File: src/rtl/spi_xfer_scheduler.sv
// spi_xfer_scheduler: round-robin arbiter that shares one SPI master between
// NUM_REQ requesters, sequences each transfer, waits for the mode-specific
// done strobes, returns the received word and enforces an idle gap.
module spi_xfer_scheduler #(
    parameter int NUM_REQ     = 4,
    parameter int SPI_TRF_BIT = 8,
    parameter int GAP_CYC     = 10,
    parameter int TIMEOUT_CYC = 4096
) (
    input  logic                           clk,
    input  logic                           rst,
    input  logic [NUM_REQ-1:0]             req_valid,
    output logic [NUM_REQ-1:0]             req_ready,
    input  logic [2*NUM_REQ-1:0]           req_mode,
    input  logic [SPI_TRF_BIT*NUM_REQ-1:0] req_data,
    output logic                           rsp_valid,
    output logic [$clog2(NUM_REQ)-1:0]     rsp_id,
    output logic [SPI_TRF_BIT-1:0]         rsp_data,
    output logic                           rsp_err,
    output logic [1:0]                     spi_req,
    output logic [SPI_TRF_BIT-1:0]         spi_din,
    input  logic [SPI_TRF_BIT-1:0]         spi_dout,
    input  logic                           spi_done_tx,
    input  logic                           spi_done_rx,
    output logic                           busy
);

    localparam int ID_W     = $clog2(NUM_REQ);
    localparam int TO_W     = $clog2(TIMEOUT_CYC) + 1;
    localparam int GAP_W    = $clog2(GAP_CYC + 1) + 1;
    localparam int GAP_LAST = (GAP_CYC > 0) ? GAP_CYC - 1 : 0;

    typedef enum logic [1:0] {
        S_IDLE    = 2'd0,
        S_BUSY    = 2'd1,
        S_GAP     = 2'd2,
        S_NULLRSP = 2'd3
    } state_t;

    state_t                   state_q, state_d;
    logic [ID_W-1:0]          ptr_q, ptr_d;
    logic [ID_W-1:0]          id_q, id_d;
    logic [1:0]               mode_q, mode_d;
    logic [1:0]               spi_req_q, spi_req_d;
    logic [SPI_TRF_BIT-1:0]   spi_din_q, spi_din_d;
    logic                     rsp_valid_q, rsp_valid_d;
    logic [ID_W-1:0]          rsp_id_q, rsp_id_d;
    logic [SPI_TRF_BIT-1:0]   rsp_data_q, rsp_data_d;
    logic                     rsp_err_q, rsp_err_d;
    logic                     tx_seen_q, tx_seen_d;
    logic                     rx_seen_q, rx_seen_d;
    logic [TO_W-1:0]          to_cnt_q, to_cnt_d;
    logic [GAP_W-1:0]         gap_cnt_q, gap_cnt_d;

    logic                     grant_found;
    logic [ID_W-1:0]          grant_id;
    logic [ID_W:0]            arb_sum;
    logic [ID_W-1:0]          arb_cand;
    logic [1:0]               grant_mode;
    logic [SPI_TRF_BIT-1:0]   grant_data;
    logic [ID_W-1:0]          ptr_after;
    logic                     tx_now, rx_now, xfer_done, to_hit;

    // Round-robin search: first valid requester starting at ptr, wrapping.
    always_comb begin
        grant_found = 1'b0;
        grant_id    = '0;
        arb_sum     = '0;
        arb_cand    = '0;
        for (int k = 0; k < NUM_REQ; k++) begin
            arb_sum = {1'b0, ptr_q} + (ID_W+1)'(k);
            if (arb_sum >= (ID_W+1)'(NUM_REQ)) begin
                arb_sum = arb_sum - (ID_W+1)'(NUM_REQ);
            end
            arb_cand = arb_sum[ID_W-1:0];
            if (!grant_found && req_valid[arb_cand]) begin
                grant_found = 1'b1;
                grant_id    = arb_cand;
            end
        end
    end

    assign grant_mode = req_mode[2*grant_id +: 2];
    assign grant_data = req_data[grant_id*SPI_TRF_BIT +: SPI_TRF_BIT];
    assign ptr_after  = (grant_id == ID_W'(NUM_REQ-1)) ? '0 : grant_id + 1'b1;
    assign req_ready  = (state_q == S_IDLE && grant_found) ?
                        (NUM_REQ'(1) << grant_id) : '0;

    // Completion includes strobes arriving on the evaluating edge itself.
    assign tx_now    = tx_seen_q | spi_done_tx;
    assign rx_now    = rx_seen_q | spi_done_rx;
    assign xfer_done = (mode_q == 2'b01) ? tx_now :
                       (mode_q == 2'b10) ? rx_now :
                       (mode_q == 2'b11) ? (tx_now & rx_now) : 1'b0;
    assign to_hit    = (to_cnt_q == TO_W'(TIMEOUT_CYC-1));

    // Next-state and output logic for the transfer sequencer.
    always_comb begin
        state_d     = state_q;
        ptr_d       = ptr_q;
        id_d        = id_q;
        mode_d      = mode_q;
        spi_req_d   = spi_req_q;
        spi_din_d   = spi_din_q;
        rsp_valid_d = 1'b0;
        rsp_id_d    = rsp_id_q;
        rsp_data_d  = rsp_data_q;
        rsp_err_d   = rsp_err_q;
        tx_seen_d   = tx_seen_q;
        rx_seen_d   = rx_seen_q;
        to_cnt_d    = to_cnt_q;
        gap_cnt_d   = gap_cnt_q;
        case (state_q)
            S_IDLE: begin
                if (grant_found) begin
                    ptr_d = ptr_after;
                    id_d  = grant_id;
                    if (grant_mode != 2'b00) begin
                        mode_d    = grant_mode;
                        spi_req_d = grant_mode;
                        spi_din_d = grant_data;
                        tx_seen_d = 1'b0;
                        rx_seen_d = 1'b0;
                        to_cnt_d  = '0;
                        state_d   = S_BUSY;
                    end else begin
                        // Null descriptor: answer immediately, no SPI activity.
                        rsp_valid_d = 1'b1;
                        rsp_id_d    = grant_id;
                        rsp_data_d  = '0;
                        rsp_err_d   = 1'b0;
                        state_d     = S_NULLRSP;
                    end
                end
            end
            S_NULLRSP: begin
                state_d = S_IDLE;
            end
            S_BUSY: begin
                tx_seen_d = tx_now;
                rx_seen_d = rx_now;
                if (xfer_done || to_hit) begin
                    // Completion has priority over a coincident timeout.
                    spi_req_d   = 2'b00;
                    rsp_valid_d = 1'b1;
                    rsp_id_d    = id_q;
                    rsp_err_d   = !xfer_done;
                    rsp_data_d  = (xfer_done && mode_q != 2'b01) ? spi_dout : '0;
                    gap_cnt_d   = '0;
                    state_d     = (GAP_CYC == 0) ? S_IDLE : S_GAP;
                end else begin
                    to_cnt_d = to_cnt_q + 1'b1;
                end
            end
            S_GAP: begin
                if (gap_cnt_q == GAP_W'(GAP_LAST)) begin
                    state_d = S_IDLE;
                end else begin
                    gap_cnt_d = gap_cnt_q + 1'b1;
                end
            end
            default: state_d = S_IDLE;
        endcase
    end

    // State and datapath registers with synchronous active-low reset.
    always_ff @(posedge clk) begin
        if (!rst) begin
            state_q     <= S_IDLE;
            ptr_q       <= '0;
            id_q        <= '0;
            mode_q      <= 2'b00;
            spi_req_q   <= 2'b00;
            spi_din_q   <= '0;
            rsp_valid_q <= 1'b0;
            rsp_id_q    <= '0;
            rsp_data_q  <= '0;
            rsp_err_q   <= 1'b0;
            tx_seen_q   <= 1'b0;
            rx_seen_q   <= 1'b0;
            to_cnt_q    <= '0;
            gap_cnt_q   <= '0;
        end else begin
            state_q     <= state_d;
            ptr_q       <= ptr_d;
            id_q        <= id_d;
            mode_q      <= mode_d;
            spi_req_q   <= spi_req_d;
            spi_din_q   <= spi_din_d;
            rsp_valid_q <= rsp_valid_d;
            rsp_id_q    <= rsp_id_d;
            rsp_data_q  <= rsp_data_d;
            rsp_err_q   <= rsp_err_d;
            tx_seen_q   <= tx_seen_d;
            rx_seen_q   <= rx_seen_d;
            to_cnt_q    <= to_cnt_d;
            gap_cnt_q   <= gap_cnt_d;
        end
    end

    assign spi_req   = spi_req_q;
    assign spi_din   = spi_din_q;
    assign rsp_valid = rsp_valid_q;
    assign rsp_id    = rsp_id_q;
    assign rsp_data  = rsp_data_q;
    assign rsp_err   = rsp_err_q;
    assign busy      = (state_q != S_IDLE);

endmodule
File: config.mk
export PLATFORM = asap7
export DESIGN_NAME = spi_xfer_scheduler
export DESIGN_NICKNAME = d
export VERILOG_FILES = /design/src/rtl/spi_xfer_scheduler.sv
export SDC_FILE = /design/constraint.sdc
export NUM_CORES = 1
export LEC_CHECK = 0
export ABC_AREA = 0
export BUFFER_PORTS_ARGS = -buffer_cell BUFx3_ASAP7_75t_R
export CAP_MARGIN = 20
export CORE_MARGIN = 0.75
export CORE_UTILIZATION = 25
export CORNER = BC
export CTS_BUF_LIST = BUFx8_ASAP7_75t_R
export DETAILED_ROUTE_END_ITERATION = 8
export GPL_ROUTABILITY_DRIVEN = 1
export PLACE_DENSITY = 0.45
export SYNTH_ARGS = -nofsm -noshare
export SYNTH_HDL_FRONTEND = slang
export SYNTH_SLANG_ARGS = --single-unit
File: constraint.sdc
# times in ps, capacitances in fF
create_clock -name clk -period 620 [get_ports clk]
set_clock_uncertainty 5 [all_clocks]
set_input_delay 31 -clock clk [delete_from_list [all_inputs] [get_ports clk]]
set_output_delay 31 -clock clk [all_outputs]
set_load 10 [all_outputs]
File: asap7_excerpts/config.mk
# Excerpt of asap7/config.mk
# The design's config.mk overrides what is set with ?=.
export DONT_USE_CELLS          = *x1p*_ASAP7* *xp*_ASAP7*
export DONT_USE_CELLS          += SDF* ICG*
export PLACE_DENSITY ?= 0.60
export MIN_ROUTING_LAYER       ?= M2
export MIN_CLK_ROUTING_LAYER   ?= M4
export MAX_ROUTING_LAYER       ?= M7
File: asap7_excerpts/tech.lef
# Excerpt of asap7/lef/asap7_tech_1x_201209.lef
LAYER M2
  TYPE ROUTING ;
  DIRECTION HORIZONTAL ;
  WIDTH 0.018 ;
  PITCH 0.045 0.036 ;
END M2
LAYER M3
  TYPE ROUTING ;
  DIRECTION VERTICAL ;
  PITCH 0.036 ;
  WIDTH 0.018 ;
END M3
LAYER M4
  TYPE ROUTING ;
  DIRECTION HORIZONTAL ;
  PITCH 0.048 ;
  WIDTH 0.024 ;
END M4
LAYER M5
  TYPE ROUTING ;
  DIRECTION VERTICAL ;
  PITCH 0.048 ;
  WIDTH 0.024 ;
END M5
LAYER M6
  TYPE ROUTING ;
  DIRECTION HORIZONTAL ;
  PITCH 0.064 ;
  WIDTH 0.032 ;
END M6
LAYER M7
  TYPE ROUTING ;
  DIRECTION VERTICAL ;
  PITCH 0.064 ;
  WIDTH 0.032 ;
  TYPE ROUTING ;
  DIRECTION VERTICAL ;
END M7
# Excerpt of asap7/lef/asap7sc7p5t_28_R_1x_220121a.lef
SITE asap7sc7p5t
  CLASS CORE ;
  SIZE 0.054 BY 0.270 ;
END asap7sc7p5t
File: asap7_excerpts/setRC.tcl
# Excerpt of asap7/setRC.tcl
# kohm/um and fF/um, for estimates until the routed wires are extracted.
set_layer_rc -layer M2 -resistance 4.62311E-02 -capacitance 1.84542E-01
set_layer_rc -layer M3 -resistance 3.63251E-02 -capacitance 1.53955E-01
set_layer_rc -layer M4 -resistance 2.03083E-02 -capacitance 1.89434E-01
set_layer_rc -layer M5 -resistance 1.93005E-02 -capacitance 1.71593E-01
set_layer_rc -layer M6 -resistance 1.18619E-02 -capacitance 1.76146E-01
set_layer_rc -layer M7 -resistance 1.25311E-02 -capacitance 1.47030E-01
set_wire_rc -signal -resistance 3.23151E-02 -capacitance 1.73323E-01
set_wire_rc -clock -resistance 5.13971E-02 -capacitance 1.44549E-01
File: asap7_excerpts/cells.lib
/* Excerpt of the cell library that the flow read, with its values unchanged. Cells: for some kinds
   of gate, the type with the most instances after synthesis of the first run. It also covers part
   of the worst setup path after synthesis of the first run. Some of that path's arcs have their
   delay table, in full. The other tables are samples, cut to their first index points. Units and
   nominal conditions, the same in each file, are given once. Other cells, attributes and tables are
   omitted. */
/* asap7/lib/NLDM/asap7sc7p5t_AO_RVT_FF_nldm_211120.lib.gz */
library (asap7sc7p5t_AO_RVT_FF_nldm_211120) {
  delay_model : table_lookup;
  capacitive_load_unit (1,ff);
  leakage_power_unit : "1pW";
  time_unit : "1ps";
  voltage_unit : "1V";
  nom_temperature : 0;
  nom_voltage : 0.77;
  operating_conditions (PVT_0P77V_0C) {
    process : 1;
    temperature : 0;
    voltage : 0.77;
  }
  cell (AO21x1_ASAP7_75t_R) {
    area : 0.08748;
    leakage_power () {
      value : 82.0151;
    }
    pin (Y) {
      direction : output;
      function : "(A1 * A2) + (B)";
    }
    pin (A1) {
      direction : input;
      capacitance : 0.620008;
      rise_capacitance : 0.620008;
      fall_capacitance : 0.611597;
    }
    pin (A2) {
      direction : input;
      capacitance : 0.634173;
      rise_capacitance : 0.634173;
      fall_capacitance : 0.634001;
    }
    pin (B) {
      direction : input;
      capacitance : 0.634463;
      rise_capacitance : 0.626818;
      fall_capacitance : 0.634463;
    }
  }
}
/* asap7/lib/NLDM/asap7sc7p5t_INVBUF_RVT_FF_nldm_220122.lib.gz */
library (asap7sc7p5t_INVBUF_RVT_FF_nldm_211120) {
  cell (INVx1_ASAP7_75t_R) {
    area : 0.04374;
    leakage_power () {
      value : 32.6162;
    }
    pin (Y) {
      direction : output;
      function : "!A";
    }
    pin (A) {
      direction : input;
      capacitance : 0.683716;
      rise_capacitance : 0.683678;
      fall_capacitance : 0.683716;
    }
  }
}
/* asap7/lib/NLDM/asap7sc7p5t_OA_RVT_FF_nldm_211120.lib.gz */
library (asap7sc7p5t_OA_RVT_FF_nldm_211120) {
  lu_table_template (delay_template_7x7_x1) {
    variable_1 : input_net_transition;
    variable_2 : total_output_net_capacitance;
  }
  cell (OA21x2_ASAP7_75t_R) {
    area : 0.10206;
    leakage_power () {
      value : 118.393;
    }
    pin (Y) {
      direction : output;
      function : "(A1 * B) + (A2 * B)";
    }
    pin (A1) {
      direction : input;
      capacitance : 0.618357;
      rise_capacitance : 0.61012;
      fall_capacitance : 0.618357;
    }
    pin (A2) {
      direction : input;
      capacitance : 0.64849;
      rise_capacitance : 0.64849;
      fall_capacitance : 0.648421;
    }
    pin (B) {
      direction : input;
      capacitance : 0.636321;
      rise_capacitance : 0.636321;
      fall_capacitance : 0.629252;
    }
  }
  cell (OAI21x1_ASAP7_75t_R) {
    area : 0.11664;
    pin (Y) {
      direction : output;
      function : "(!A1 * !A2) + (!B)";
      timing () {
        related_pin : "A2";
        timing_sense : negative_unate;
        timing_type : combinational;
        cell_fall (delay_template_7x7_x1) {
          index_1 ("5, 10, 20, 40, 80, 160, 320");
          index_2 ("0.72, 1.44, 2.88, 5.76, 11.52, 23.04, 46.08");
          values ( \
            "6.1407, 7.62529, 10.5357, 16.291, 27.7669, 50.6991, 96.5487", \
            "7.03989, 8.62288, 11.5487, 17.3292, 28.7951, 51.7664, 97.5718", \
            "8.36556, 10.1542, 13.3661, 19.3591, 30.8321, 53.7934, 99.5353", \
            "10.1684, 12.3779, 16.1787, 22.8269, 34.9538, 57.8568, 103.512", \
            "12.2802, 15.118, 19.957, 28.0669, 41.8763, 65.9036, 111.606", \
            "14.4928, 18.3007, 24.6923, 35.2034, 52.0272, 79.6169, 127.832", \
            "16.2646, 21.3055, 29.7408, 43.5864, 65.4117, 99.0525, 155.253" \
          );
        }
      }
    }
    pin (A1) {
      direction : input;
      capacitance : 1.23921;
      rise_capacitance : 1.23921;
      fall_capacitance : 1.22492;
    }
    pin (A2) {
      direction : input;
      capacitance : 1.07892;
      rise_capacitance : 1.07761;
      fall_capacitance : 1.07892;
    }
    pin (B) {
      direction : input;
      capacitance : 1.37889;
      rise_capacitance : 1.37827;
      fall_capacitance : 1.37889;
    }
  }
}
/* asap7/lib/NLDM/asap7sc7p5t_SIMPLE_RVT_FF_nldm_211120.lib.gz */
library (asap7sc7p5t_SIMPLE_RVT_FF_nldm_250407) {
  lu_table_template (delay_template_7x7) {
    variable_1 : input_net_transition;
    variable_2 : total_output_net_capacitance;
  }
  cell (AND2x2_ASAP7_75t_R) {
    area : 0.08748;
    cell_leakage_power : 91.3895;
    leakage_power () {
      value : 91.3895;
    }
    pin (Y) {
      direction : output;
      function : "(A * B)";
    }
    pin (A) {
      direction : input;
      capacitance : 0.565527;
      rise_capacitance : 0.565527;
      fall_capacitance : 0.554236;
    }
    pin (B) {
      direction : input;
      capacitance : 0.577011;
      rise_capacitance : 0.576139;
      fall_capacitance : 0.577011;
    }
  }
  cell (AND2x4_ASAP7_75t_R) {
    area : 0.1458;
    pin (Y) {
      direction : output;
      function : "(A * B)";
      timing () {
        related_pin : "B";
        timing_sense : positive_unate;
        timing_type : combinational;
        cell_fall (delay_template_7x7) {
          index_1 ("5, 10, 20, 40, 80, 160, 320");
          index_2 ("2.88, 5.76, 11.52, 23.04, 46.08, 92.16, 184.32");
          values ( \
            "13.4097, 15.6306, 19.4285, 26.3921, 39.9107, 66.7914, 120.504", \
            "15.0591, 17.2763, 21.0805, 28.056, 41.5883, 68.4676, 122.182", \
            "18.1853, 20.4022, 24.2237, 31.2055, 44.7275, 71.606, 125.311", \
            "22.8465, 25.1844, 29.1194, 36.151, 49.6807, 76.5876, 130.276", \
            "29.4255, 31.9446, 36.0334, 43.1891, 56.745, 83.6354, 137.277", \
            "38.9114, 41.6978, 46.0951, 53.4062, 66.9431, 93.8218, 147.538", \
            "52.9285, 56.0654, 60.989, 68.76, 82.4156, 109.209, 162.919" \
          );
        }
      }
    }
    pin (A) {
      direction : input;
      capacitance : 1.12829;
      rise_capacitance : 1.12829;
      fall_capacitance : 1.10568;
    }
    pin (B) {
      direction : input;
      capacitance : 1.0873;
      rise_capacitance : 1.08537;
      fall_capacitance : 1.0873;
    }
  }
  cell (NOR2x2_ASAP7_75t_R) {
    area : 0.1458;
    pin (Y) {
      direction : output;
      function : "(!A * !B)";
      timing () {
        related_pin : "B";
        timing_sense : negative_unate;
        timing_type : combinational;
        cell_rise (delay_template_7x7) {
          index_1 ("5, 10, 20, 40, 80, 160, 320");
          index_2 ("1.44, 2.88, 5.76, 11.52, 23.04, 46.08, 92.16");
          values ( \
            "6.09016, 8.06951, 11.8775, 19.3542, 34.1921, 63.8194, 123.039", \
            "7.48035, 9.57951, 13.4041, 20.9057, 35.7729, 65.4195, 124.63", \
            "9.25752, 12.0381, 16.54, 24.08, 38.9748, 68.6449, 127.871", \
            "11.6423, 15.2468, 21.14, 30.3126, 45.4381, 75.0007, 134.34", \
            "14.76, 19.5049, 27.2185, 39.2934, 57.8292, 88.1072, 147.358", \
            "18.9692, 25.131, 35.1373, 51.0353, 75.4672, 112.901, 173.518", \
            "24.5708, 32.5985, 45.5831, 66.4232, 98.5469, 147.987, 223.113" \
          );
        }
      }
    }
    pin (A) {
      direction : input;
      capacitance : 2.10831;
      rise_capacitance : 2.03878;
      fall_capacitance : 2.10831;
    }
    pin (B) {
      direction : input;
      capacitance : 2.22658;
      rise_capacitance : 2.22658;
      fall_capacitance : 2.22236;
    }
  }
}
/* asap7/lib/NLDM/asap7sc7p5t_SEQ_RVT_FF_nldm_220123.lib */
library (asap7sc7p5t_SEQ_RVT_FF_nldm_220123) {
  power_lut_template (passive_power_template_7x1) {
    variable_1 : input_transition_time;
  }
  cell (DFFHQNx1_ASAP7_75t_R) {
    area : 0.2916;
    leakage_power () {
      value : 150.698;
    }
    pin (QN) {
      direction : output;
      function : "IQN";
    }
    pin (CLK) {
      direction : input;
      capacitance : 0.52201;
      rise_capacitance : 0.517449;
      fall_capacitance : 0.52201;
      internal_power () {
        when : "(!D * !QN)";
        fall_power (passive_power_template_7x1) {
          index_1 ("5, 10, 20");
          values ( \
            "0.729938, 0.724046, 0.718802" \
          );
        }
      }
    }
    pin (D) {
      direction : input;
      capacitance : 0.62135;
      rise_capacitance : 0.62135;
      fall_capacitance : 0.619256;
    }
    ff (IQN,IQNN) {
      clocked_on : "CLK";
      next_state : "!D";
    }
  }
}
; ---- Yosys cells after proc, flatten, opt, wreduce, memory -nomap -nowiden
; Cells that the tools add are included.
[op_classes]
add_sub_neg = 10
mul = 0
n_div = 0
order_cmp = 8
eq_ne = 17
n_shift = 3
n_mux = 62
bitwise = 3
n_reduce_logical = 23
[ops]
columns = op, count
row1 = $mux W13, 3
row2 = $mux W2, 19
row3 = $mux W8, 4
row4 = $shiftx A32 B6 Y8, 1
row5 = $pmux W13 S2, 1
row6 = $mux W1, 19
row7 = $pmux W8 S2, 1
row8 = $add A13 B1 Y13 const B, 1
row9 = $eq A13 B12 Y1 const B, 1
row10 = $lt A2 B3 Y1 const B, 4
row11 = $ne A2 B2 Y1 const B, 6
row12 = $reduce_and A3 Y1, 4
row13 = $reduce_and A4 Y1, 3
row14 = $eq A2 B2 Y1 const B, 5
row15 = $mux W5, 2
row16 = $pmux W5 S2, 1
row17 = $ge A3 B3 Y1 const B, 3
row18 = $bmux W1 S2, 4
row19 = $pmux W1 S2, 4
row20 = $pmux W2 S2, 2
row21 = $pmux W2 S4, 1
row22 = $reduce_bool A2 Y1, 4
row23 = $shiftx A8 B4 Y2, 1
row24 = $sub A2 B1 Y2 const B, 4
row25 = 17 further kinds, 28
[word_totals]
regBits = 50
latch_bits = 0
ramBits = 0
mem_bits_ro = 0
memories = 0

; ---- Logic depth before layout (Yosys ltp)
; Gate-level depths: netlist of the first run.
[depth]
depth_word = 19
ltp_mapped = 9

; ---- Least setup slack after synthesis of the first run
; OpenSTA, ideal clock, no wires.
[synth_path]
path_kind = register to register
start = register to_cnt_q[0]
end = register to_cnt_q[11]
setup_time_ps = 15.2
arrival_ps = 235.4
t_required_ps = 599.8
slack_ps = 364.4
path_stages_with_launch = 9
n_path_buf = 1
synth_period_minus_slack_ps = 255.6
path_cell_list = DFFHQNx1 > OR5x1 > OR5x1 > BUFx3 > NOR2x2 > OAI21x1 > AND2x4 > NAND2x2 > OA211x2
[synth_via]
elab_chain_len = 4
[synth_lines]
columns = item, line
row1 = start: declaration, 52  ; logic [TO_W-1:0] to_cnt_q, to_cnt_d;
row2 = start signal: assignment, 196  ; to_cnt_q <= to_cnt_d;
row3 = "parallel branches: the longest is 4 deep, another holds $add A13 B1 Y13", --
; Several ways; the timed one is not identified. The select of a mux whose other input is x is not followed.
; A chain may end at the register's enable or synchronous reset.

; ---- Worst setup path in the final report of the first run
[layout_path]
start = register ptr_q[1]
end = register tx_seen_q
[layout_via]
elab_chain_len = 18
[layout_lines]
columns = item, line
row1 = start: declaration, 41  ; logic [ID_W-1:0] ptr_q, ptr_d;
row2 = start signal: assignment, 185  ; ptr_q <= ptr_d;
row3 = "parallel branches: the longest is 17 deep, another holds $add A2 B1 Y3", --
row4 = $reduce_and A3 Y1 (no source line) *, --
row5 = end signal: assignment, 194  ; tx_seen_q <= tx_seen_d;
row6 = end: declaration, 50  ; logic tx_seen_q, tx_seen_d;
; Mark *: on every way between the ends. The select of a mux whose other input is x is not followed.

; ---- Cells and area after synthesis of the first run, for the excerpt's cell types
[synth_cells_by_type]
columns = cell_type, count, total_area_um2
row1 = DFFHQNx1, 50, 14.580
row2 = INVx1, 40, 1.750
row3 = OA21x2, 36, 3.674
row4 = AO21x1, 33, 2.887
row5 = AND2x2, 30, 2.624
row6 = OAI21x1, 8, 0.933
row7 = AND2x4, 1, 0.146
row8 = NOR2x2, 1, 0.146
row9 = types not in the excerpt (29), 167, 18.006
row10 = total, 366, 44.746

; ---- Cell delays on the worst setup path before layout of the first run
; OpenSTA, ideal clock, no wires.
[synth_launch]
path_kind = register to register
launch_clock_arrival_ps = 0.0
[synth_arcs]
columns = cell_type, arc, edge_in_out, in_slew_ps, load_fF, cell_delay_ps
row1 = DFFHQNx1, CLK->QN, rise->fall, 0.0, 3.82, 42.9
row2 = OR5x1, E->Y, fall->fall, 29.2, 3.38, 44.7
row3 = OR5x1, E->Y, fall->fall, 25.1, 0.69, 34.3
row4 = BUFx3, A->Y, fall->fall, 11.4, 6.89, 19.5
row5 = NOR2x2, B->Y, fall->rise, 14.6, 2.74, 10.5
row6 = OAI21x1, A2->Y, rise->fall, 13.6, 9.59, 25.7
row7 = AND2x4, B->Y, fall->fall, 46.7, 4.07, 24.9
row8 = NAND2x2, A->Y, fall->rise, 9.8, 3.47, 12.1
row9 = OA211x2, A1->Y, rise->rise, 15.9, 0.62, 20.8
[synth_capture]
arrival_ps = 235.4
t_required_ps = 599.8
slack_ps = 364.4

==> results.ini, run 1 <==
[synthesis]
ys_seq_elements = 50
synth_compound_area_frac = 0.3441
netlist-cell-type-count = 37
syn_inst = 366
syn_area_per_cell_um2 = 0.1223
yosysWarnings = 1
synth-simple-area-share = 0.2408
synth_comb_area_leader = compound AO/OA/AOI/OAI gates
synth_fp_nets = 422
synth_seq_area_share = 0.3258
synth_fa_ha_area_frac = 0
syn_area_um2 = 44.75
synth_xor_area_frac = 0.01075

[power_and_ir_drop]
swShare = 0.4403
power.switching_w = 0.0003031
p_int_w = 0.0003852
powerDensity_nw_per_um2 = 12550
leakage_nw = 34.56
pwr-share-clk = 0.135
seq_power_share = 0.278
vdd_ir_drop_max_v = 0.001788
p_comb_frac = 0.587

[timing]
hold_ws_ps = 9.312
slew_viol_final = 0
setup_violations = 0
period_minus_slack_ps = 328.5
final_hold_viol_count = 0
clock.fmax_mhz = 3045
fin_crit_sh = 0.5298
tns_ps = 0
rsz0062_at_grt = no
slew_headroom = 0.5824
worstMarginPinSlew_ps = 133.6

[worst_hold_path]
hp-class = in -> reg

[routing]
dr_wl_m3_um = 495
ant_nets = 0
via_per_inst = 6.509
vias = 3515
wl_per_cell_um = 1.983
wl_m2_um = 477
drt_iter0_drc = 61
drt_first_pass_iters = 4
wl_m4_um = 56
wl_um = 1071
drc = 0

[cells_and_area]
area_growth_pct = 22.58
final_cells = 540
final_nets = 497
diodes = 0
final_util = 0.3108
multi_input_area_um2 = 26.65
drive_gt1_frac = 0.4661
num-fill-cells = 819
seq_area_um2 = 14.58
finalInstanceArea_um2 = 54.85

[floorplan]
die_h_um = 14.88
core.rowCount = 49
die_width_um = 14.88
core_um2 = 176.5
dieArea_um2 = 221.4
start_util = 0.2536
top_level_ports = 83

[placed_design]
dp.cells = 524
gp_congestion = 0.5502
placed_cell_area_um2 = 53.01
port_buffers = 82
dp_hpwl_um = 789

[grt]
grt_overflow = 0
grt_pass1_vias = 3553
grt_max_degree = 42
grt_first_pass_wirelength_um = 1698
grt_use_total = 0.05961

[clock_network]
clk_pin_slew_ps = 15
clkLatencyLatePin_ps = 39
htree_num_levels = 2
tritoncts = done
cts_hold_buffers = 8
clock-sinks = 50
postCtsSetupBuffers = 0
clock_path_buffers = 2
numCtsBuffers = 5
root_buffer = BUFx8
cts_resized = 0

[worst_setup_path]
arrival_ps = 361
cp.required_ps = 653
crit_type = reg -> reg
cp-end-kind = register
crit_fanout = 24
setup.worst_path.start_class = register

[run_status]
status = complete, no violations

[run]
max_cap_violations = 0

power groups by stage:
stage	Combinational, W	Clock, W	Sequential [W]
after floorplan	0.000356	0	0.000187
final	0.000404	0.0000931	0.000191
after CTS	0.000407	0.0000952	0.000191
after global placement	0.000404	0	0.000195
after global routing	0.000421	0.0000985	0.000193
after detailed placement	0.000405	0	0.000196
logic make-up (layout without fill, tap and decap cells):
family | after synthesis | after routing
buffers and inverters | 62 | 138
AOI/OAI and AO/OA | 137 | 137
and+or+nand+nor | 114 | 114
DFF | 50 | 50
xor gates and xnor gates | 3 | 3
registers in the layout (all words and copies together), names as in the netlist:
signal	flops
id_q	2
to_cnt_q	13
rsp_err	1
spi_req	2
tx_seen_q	1
rsp_id	2
mode_q	2
rsp_valid	1
state_q	2
spi_din	8
ptr_q	2
gap_cnt_q	5
rx_seen_q	1
rsp_data	8
cell usage after synthesis, drive strengths merged:
cell | count | area, µm²
AND5 | 4 | 0.4666
OR5 | 3 | 0.3499
OA31 | 1 | 0.2187
AOI21 | 15 | 1.750
AOI22 | 1 | 0.1458
OR3 | 16 | 1.531
AO22 | 1 | 0.1312
AO32 | 8 | 0.9331
AO211 | 4 | 0.9331
OR2 | 1 | 0.08748
OAI21 | 8 | 0.9331
BUF | 22 | 1.764
OA211 | 24 | 2.799
OA21 | 36 | 3.674
NAND2 | 23 | 2.129
OR4 | 2 | 0.2041
XNOR2 | 1 | 0.1604
NAND3 | 1 | 0.1604
AO21 | 33 | 2.887
AOI211 | 4 | 0.6998
AO221 | 2 | 0.2916
AND3 | 18 | 1.575
AND2 | 32 | 2.945
DFFHQN | 50 | 14.58
NOR2 | 12 | 1.108
INV | 40 | 1.750
XOR2 | 2 | 0.3208
AND4 | 2 | 0.2187
layout by cell type, fill, tap and decap left out, types with 2 or more instances in the layout:
master,n
BUFx3,82
DFFHQNx1,50
INVx1,40
OA21x2,36
AO21x1,33
AND2x2,30
OA211x2,24
NAND2x1,21
AND3x1,18
AOI21x1,15
OR3x1,13
NOR2x1,11
OAI21x1,8
AO32x1,8
BUFx2,8
BUFx8,6
AO211x2,4
AOI211x1,4
AND5x1,4
OR5x1,3
OR3x4,3
OR4x1,2
AO221x1,2
NAND2x2,2
XOR2x2,2
INVx5,2
worst max-delay path, stage by stage, from the launching register on:
cell and delay [ps]:
DFFHQNx1 51, AO21x1 31, OAI21x1 57, AO211x2 38, AO221x1 62, NAND2x1 38
OA211x2 40
worst paths after layout:
path | from | to | slack [ps] | depth (start not counted)
worst max-delay path | ptr_q[1] | tx_seen_q | 292 | 6
worst min register to register | rsp_err | rsp_err | 36 | 1
worst max register to register | ptr_q[1] | tx_seen_q | 292 | 6
worst min-delay path | spi_dout[2] | rsp_data[2] | 9 | 3
per-stage QoR:
step | power [W] | worst slack [ps]
2_1_floorplan | 0.0005429 | 364.4
3_3_place_gp | 0.0005993 | 288.3
3_5_place_dp | 0.0006008 | 282.4
4_1_cts | 0.0006932 | 292.1
5_1_grt | 0.0007125 | 278.3
6_report | 0.0006883 | 291.5
metal layers:
layer / GRT usage / vias up / part of all wire
M3: 0.1144 / 148 / 0.46
M7: 0 / - / 0
M5: 0.02364 / 0 / 0.039
M2: 0.1362 / 1881 / 0.45
M1: - / 1441 / -
M4: 0.01593 / 45 / 0.052
M6: 0 / 0 / 0
area by class of cell:
| type | instances | share of cell area |
|---|---|---|
| clock buffers | 6 | 0.01914 |
| clock inverters | 2 | 0.003721 |
| inverters | 40 | 0.03190 |
| multi-input cells | 254 | 0.4859 |
| flip-flops and latches | 50 | 0.2658 |
| well taps | 98 | 0.05210 |
| repair buffers | 90 | 0.1414 |
Note: power is estimated with default switching activity, not from simulation.
==> run 2: changes to the inputs <==
Clock period 620 ps to 310 ps, I/O delays scaled along.
==> run 2 against run 1 <==
  * Via count increased by 1.7%
  * Final cell count up 2.2%
  * Global-route usage decreased by 0.26 points
  * Non-clock buffer count rose by 13
  * Setup slack worse by 260 ps
==> results.ini, run 2 (synthesis gave the netlist of run 1 again) <==
[cells_and_area]
area_growth_pct = 24.44
final_common_cell = BUFx3
layout.cells.most_common_list = BUFx3 (86), DFFHQNx1 (50), INVx1 (41)
largest_reg_flops = 13
seq_area_um2 = 14.58
final_nets = 510
diodes = 0
top_register = to_cnt_q
drive_gt1_frac = 0.4780
multi_input_area_um2 = 26.65
num-fill-cells = 858

[timing]
final_hold_viol_count = 0
setup_violations = 0
fin_crit_sh = 0.8996
clock.fmax_mhz = 3586
worstMarginPinSlew_ps = 131.6
slew_headroom = 0.5887
period_minus_slack_ps = 278.9
tns_ps = 0
slew_viol_final = 0
rsz0062_at_grt = no

[worst_setup_path]
startpoint = ptr_q[1]
cp.required_ps = 335
cp-end-kind = register
cp_num_buf_inv = 0
cp_slowest_cell = DFFHQNx1
crit_type = reg -> reg
slowest_delay_ps = 53
timing.rr.start = ptr_q[1]
setup.worst_path.start_class = register
reg2reg_to = spi_din[7]
critPathTopFamily = compound AO/OA/AOI/OAI gates
arrival_ps = 304
crit_fanout = 10
path_cells = OAI21x1, AO221x1, OA211x2, AO211x2, AO221x1, NAND2x1, OA211x2
reg2reg_depth = 7
worstSetupEndpoint = spi_din[7]
reg2reg_slack_ps = 31
path_depth = 7

[power_and_ir_drop]
leakage_nw = 35.19
power.switching_w = 0.0005936
seq_power_share = 0.275
finalPower_w = 0.001360
p_comb_frac = 0.608
vdd_ir_drop_max_v = 0.004665
p_int_w = 0.0007661
powerDensity_nw_per_um2 = 24420
swShare = 0.4365
pwr-share-clk = 0.117

[clock_network]
root_buffer = BUFx8
clock_path_buffers = 2
tritoncts = done
numCtsBuffers = 5
clk_pin_slew_ps = 17
clock-sinks = 50
clkLatencyLatePin_ps = 39
htree_num_levels = 2

[routing]
via_per_inst = 6.473
wl_um = 1031
vias = 3573
dr_wl_m3_um = 453
wl_m4_um = 73
wl_m2_um = 462
drc = 0
ant_nets = 0
drt_first_pass_iters = 3
wl_per_cell_um = 1.868
drt_iter0_drc = 77

[floorplan]
core.rowCount = 49
dieArea_um2 = 221.4
start_util = 0.2536
core_um2 = 176.5
die_width_um = 14.88
die_h_um = 14.88
top_level_ports = 83

[grt]
grt_max_degree = 42
grt_pass1_vias = 3423
grt_first_pass_wirelength_um = 1654
grt_overflow = 0
grt_use_total = 0.05701

[placed_design]
port_buffers = 82
dp_hpwl_um = 757.6
gp_congestion = 0.5391

[worst_hold_path]
hp-class = in -> reg

[run_status]
status = complete, no violations

[run]
max_cap_violations = 0

==> run 2: power groups by stage <==
stage	logic [W]	registers [W]	clock network (W)
3_5_place_dp	0.000827	0.000384	0
5_1_grt	0.000862	0.000378	0.000169
4_1_cts	0.000833	0.000375	0.000164
6_report	0.000826	0.000375	0.000159
3_3_place_gp	0.000828	0.000383	0
2_1_floorplan	0.000711	0.000375	0
==> run 2: stage by stage <==
stage                     instance area, µm²  worst slack (ps)  hold WS [ps]  utilization  cells
after detailed placement               53.51             30.64         24.16       0.3032    529
after CTS                              55.68             33.97         1.809       0.3155    552
after global routing                   55.68             25.31         1.823       0.3155    552
final                                  55.68             31.13         3.310       0.3155    552
after global placement                 53.51             32.19         24.04       0.3032    529
after floorplan                        44.75             54.40         13.13            -    366
==> run 2: layout make-up <==
class / instances / share of cell area
multi-input cells: 254 / 0.4787
flip-flops and latches: 50 / 0.2618
repair buffers: 103 / 0.1587
well taps: 98 / 0.05132
inverters: 40 / 0.03142
clock buffers: 5 / 0.01571
clock inverters: 2 / 0.002357
==> run 2: per-layer routing <==
| metal | part of all wire | vias up | global-route usage |
|---|---|---|---|
| M2 | 0.45 | 1892 | 0.1326 |
| M7 | 0 | - | 0 |
| M3 | 0.44 | 170 | 0.1058 |
| M4 | 0.071 | 45 | 0.01982 |
| M5 | 0.040 | 0 | 0.01994 |
| M1 | - | 1466 | - |
| M6 | 0 | 0 | 0 |
==> run 2: how the worst min path moves through the flow <==
stage	start	to	slack (ps)	depth (start not counted)
floorplan	spi_dout[0]	rsp_data[0]	13	1
global placement	spi_dout[2]	rsp_data[2]	24	2
detailed placement	spi_dout[3]	rsp_data[3]	24	2
CTS	spi_done_tx	tx_seen_q	2	3
global route	spi_done_tx	tx_seen_q	2	3
finish	spi_done_tx	tx_seen_q	3	3
==> run 2: worst register-to-register path: stages (launching register included) <==
cell and delay, ps:
DFFHQNx1 53, OAI21x1 13, AO221x1 33, OA211x2 32, AO211x2 20, AO221x1 44
NAND2x1 39, OA211x2 30
==> run 2: what timing repair did <==
item | CTS | global route
setup buffers | 0 | 0
resized for setup | 0 | 0
hold endpoints to repair | 8 | 0
setup endpoints to repair | 0 | 0
hold buffers | 16 | 0
==> run 3: changes to the inputs <==
Settings changed: REMOVE_ABC_BUFFERS set to 1.
==> run 3 against run 2 <==
  * Design area grew 0.76%
  * Clock power grew 9%
  * Utilization grew 0.24 points
  * Routed wire length grew 0.39%
  * Global-route usage grew 0.11 points
  * Register-to-register slack gained 11 ps
  * Sequential power is essentially flat
  * Power grew 1.1%
  * Via count grew 0.62%
  * Sequential cell count is the same
  * Setup slack gained 11 ps
==> results.ini, run 3 (synthesis gave the netlist of run 1 again) <==
[run_status]
status = complete, no violations

[grt]
grt_first_pass_wirelength_um = 1671
grt_max_degree = 23
grt_overflow = 0
grt_pass1_vias = 3610
grt_use_total = 0.05815

[worst_setup_path]
setup.worst_path.start_class = register
slowest_delay_ps = 52
cp.required_ps = 336
arrival_ps = 294
path_cells = OAI21x1, AO221x1, OA211x2, AO211x2, AO221x1, BUFx3, NAND2x1, OA211x2
crit_type = reg -> reg
crit_fanout = 10
reg2reg_depth = 8
cp_slowest_cell = DFFHQNx1
cp-end-kind = register

[placed_design]
dp.cells = 532
port_buffers = 82
dp_hpwl_um = 767.4
placed_cell_area_um2 = 53.71
gp_congestion = 0.5393

[clock_network]
tritoncts = done
htree_num_levels = 2
postCtsSetupBuffers = 0
root_buffer = BUFx8
clock-sinks = 50
clkLatencyLatePin_ps = 38
clock_path_buffers = 2
clk_pin_slew_ps = 14
cts_hold_buffers = 17
cts_resized = 0
numCtsBuffers = 5

[timing]
tns_ps = 0
period_minus_slack_ps = 268.3
worstMarginPinSlew_ps = 128.5
rsz0062_at_grt = no
fin_crit_sh = 0.8656
final_hold_viol_count = 0
clock.fmax_mhz = 3727
setup_violations = 0
slew_viol_final = 0
slew_headroom = 0.5985

[floorplan]
core.rowCount = 49
top_level_ports = 83
die_h_um = 14.88
dieArea_um2 = 221.4
core_um2 = 176.5
start_util = 0.2536
die_width_um = 14.88

[cells_and_area]
area_growth_pct = 25.38
finalInstanceArea_um2 = 56.10
top_register = to_cnt_q
largest_reg_flops = 13
diodes = 0
final_cells = 557
layout.cells.most_common_list = BUFx3 (90), DFFHQNx1 (50), INVx1 (41)
num-fill-cells = 833
final_nets = 514
final_common_cell = BUFx3
drive_gt1_frac = 0.4837
final_util = 0.3179

[power_and_ir_drop]
finalPower_w = 0.001374
vdd_ir_drop_max_v = 0.003978
powerDensity_nw_per_um2 = 24490
leakage_nw = 35.58

[routing]
drt_iter0_drc = 88
drt_first_pass_iters = 4
vias = 3595
drc = 0
wl_m2_um = 430
dr_wl_m3_um = 484
wl_per_cell_um = 1.858
ant_nets = 0
wl_m4_um = 72
wl_um = 1035
via_per_inst = 6.454

[worst_hold_path]
hp-class = in -> reg
holdPathStages = 3

[run]
max_cap_violations = 0

run 3: cell type report:
type	instances	area, µm²	share of cell area
inverter	40	1.750	0.03119
tap	98	2.858	0.05094
clock inverter	2	0.1021	0.001819
multi-input combinational	254	26.65	0.4751
timing repair buffer	107	9.113	0.1624
clock buffer	6	1.050	0.01871
sequential	50	14.58	0.2599
run 3: stage by stage:
step | worst slack, ps | hold slack (ps)
after floorplan | 10.35 | 9.962
final | 41.67 | 2.368
after CTS | 42.34 | 1.050
after detailed placement | 38.04 | 24.21
after global routing | 32.23 | 1.418
after global placement | 40.89 | 24.16
run 3: routing by layer:
layer / share of wire / track usage
M7: 0 / 0
M6: 0 / 0
M5: 0.046 / 0.02271
M4: 0.070 / 0.01840
M3: 0.47 / 0.1132
M2: 0.42 / 0.1286
run 3: path summary, 6_finish.rpt:
kind / startpoint / endpoint / slack (ps)
max: ptr_q[1] / spi_din[6] / 42
min: spi_done_tx / tx_seen_q / 2
max reg2reg: ptr_q[1] / spi_din[6] / 42
min reg2reg: rsp_err / rsp_err / 36
run 3: power by group:
part | switching, W | total, W | internal [W] | leakage (nW)
clock | 0.0000832 | 0.000173 | 0.0000896 | 0.962
sequential | 0.0000365 | 0.000375 | 0.000338 | 8.16
combinational | 0.000474 | 0.000827 | 0.000353 | 26.5
run 3: critical path, delay by kind of cell (launching register included):
| family | cells | cell delay [ps] |
|---|---|---|
| buffers and inverters | 1 | 21 |
| AND/OR/NAND/NOR | 1 | 28 |
| flip-flops | 1 | 52 |
| AO/OA/AOI/OAI | 6 | 152 |
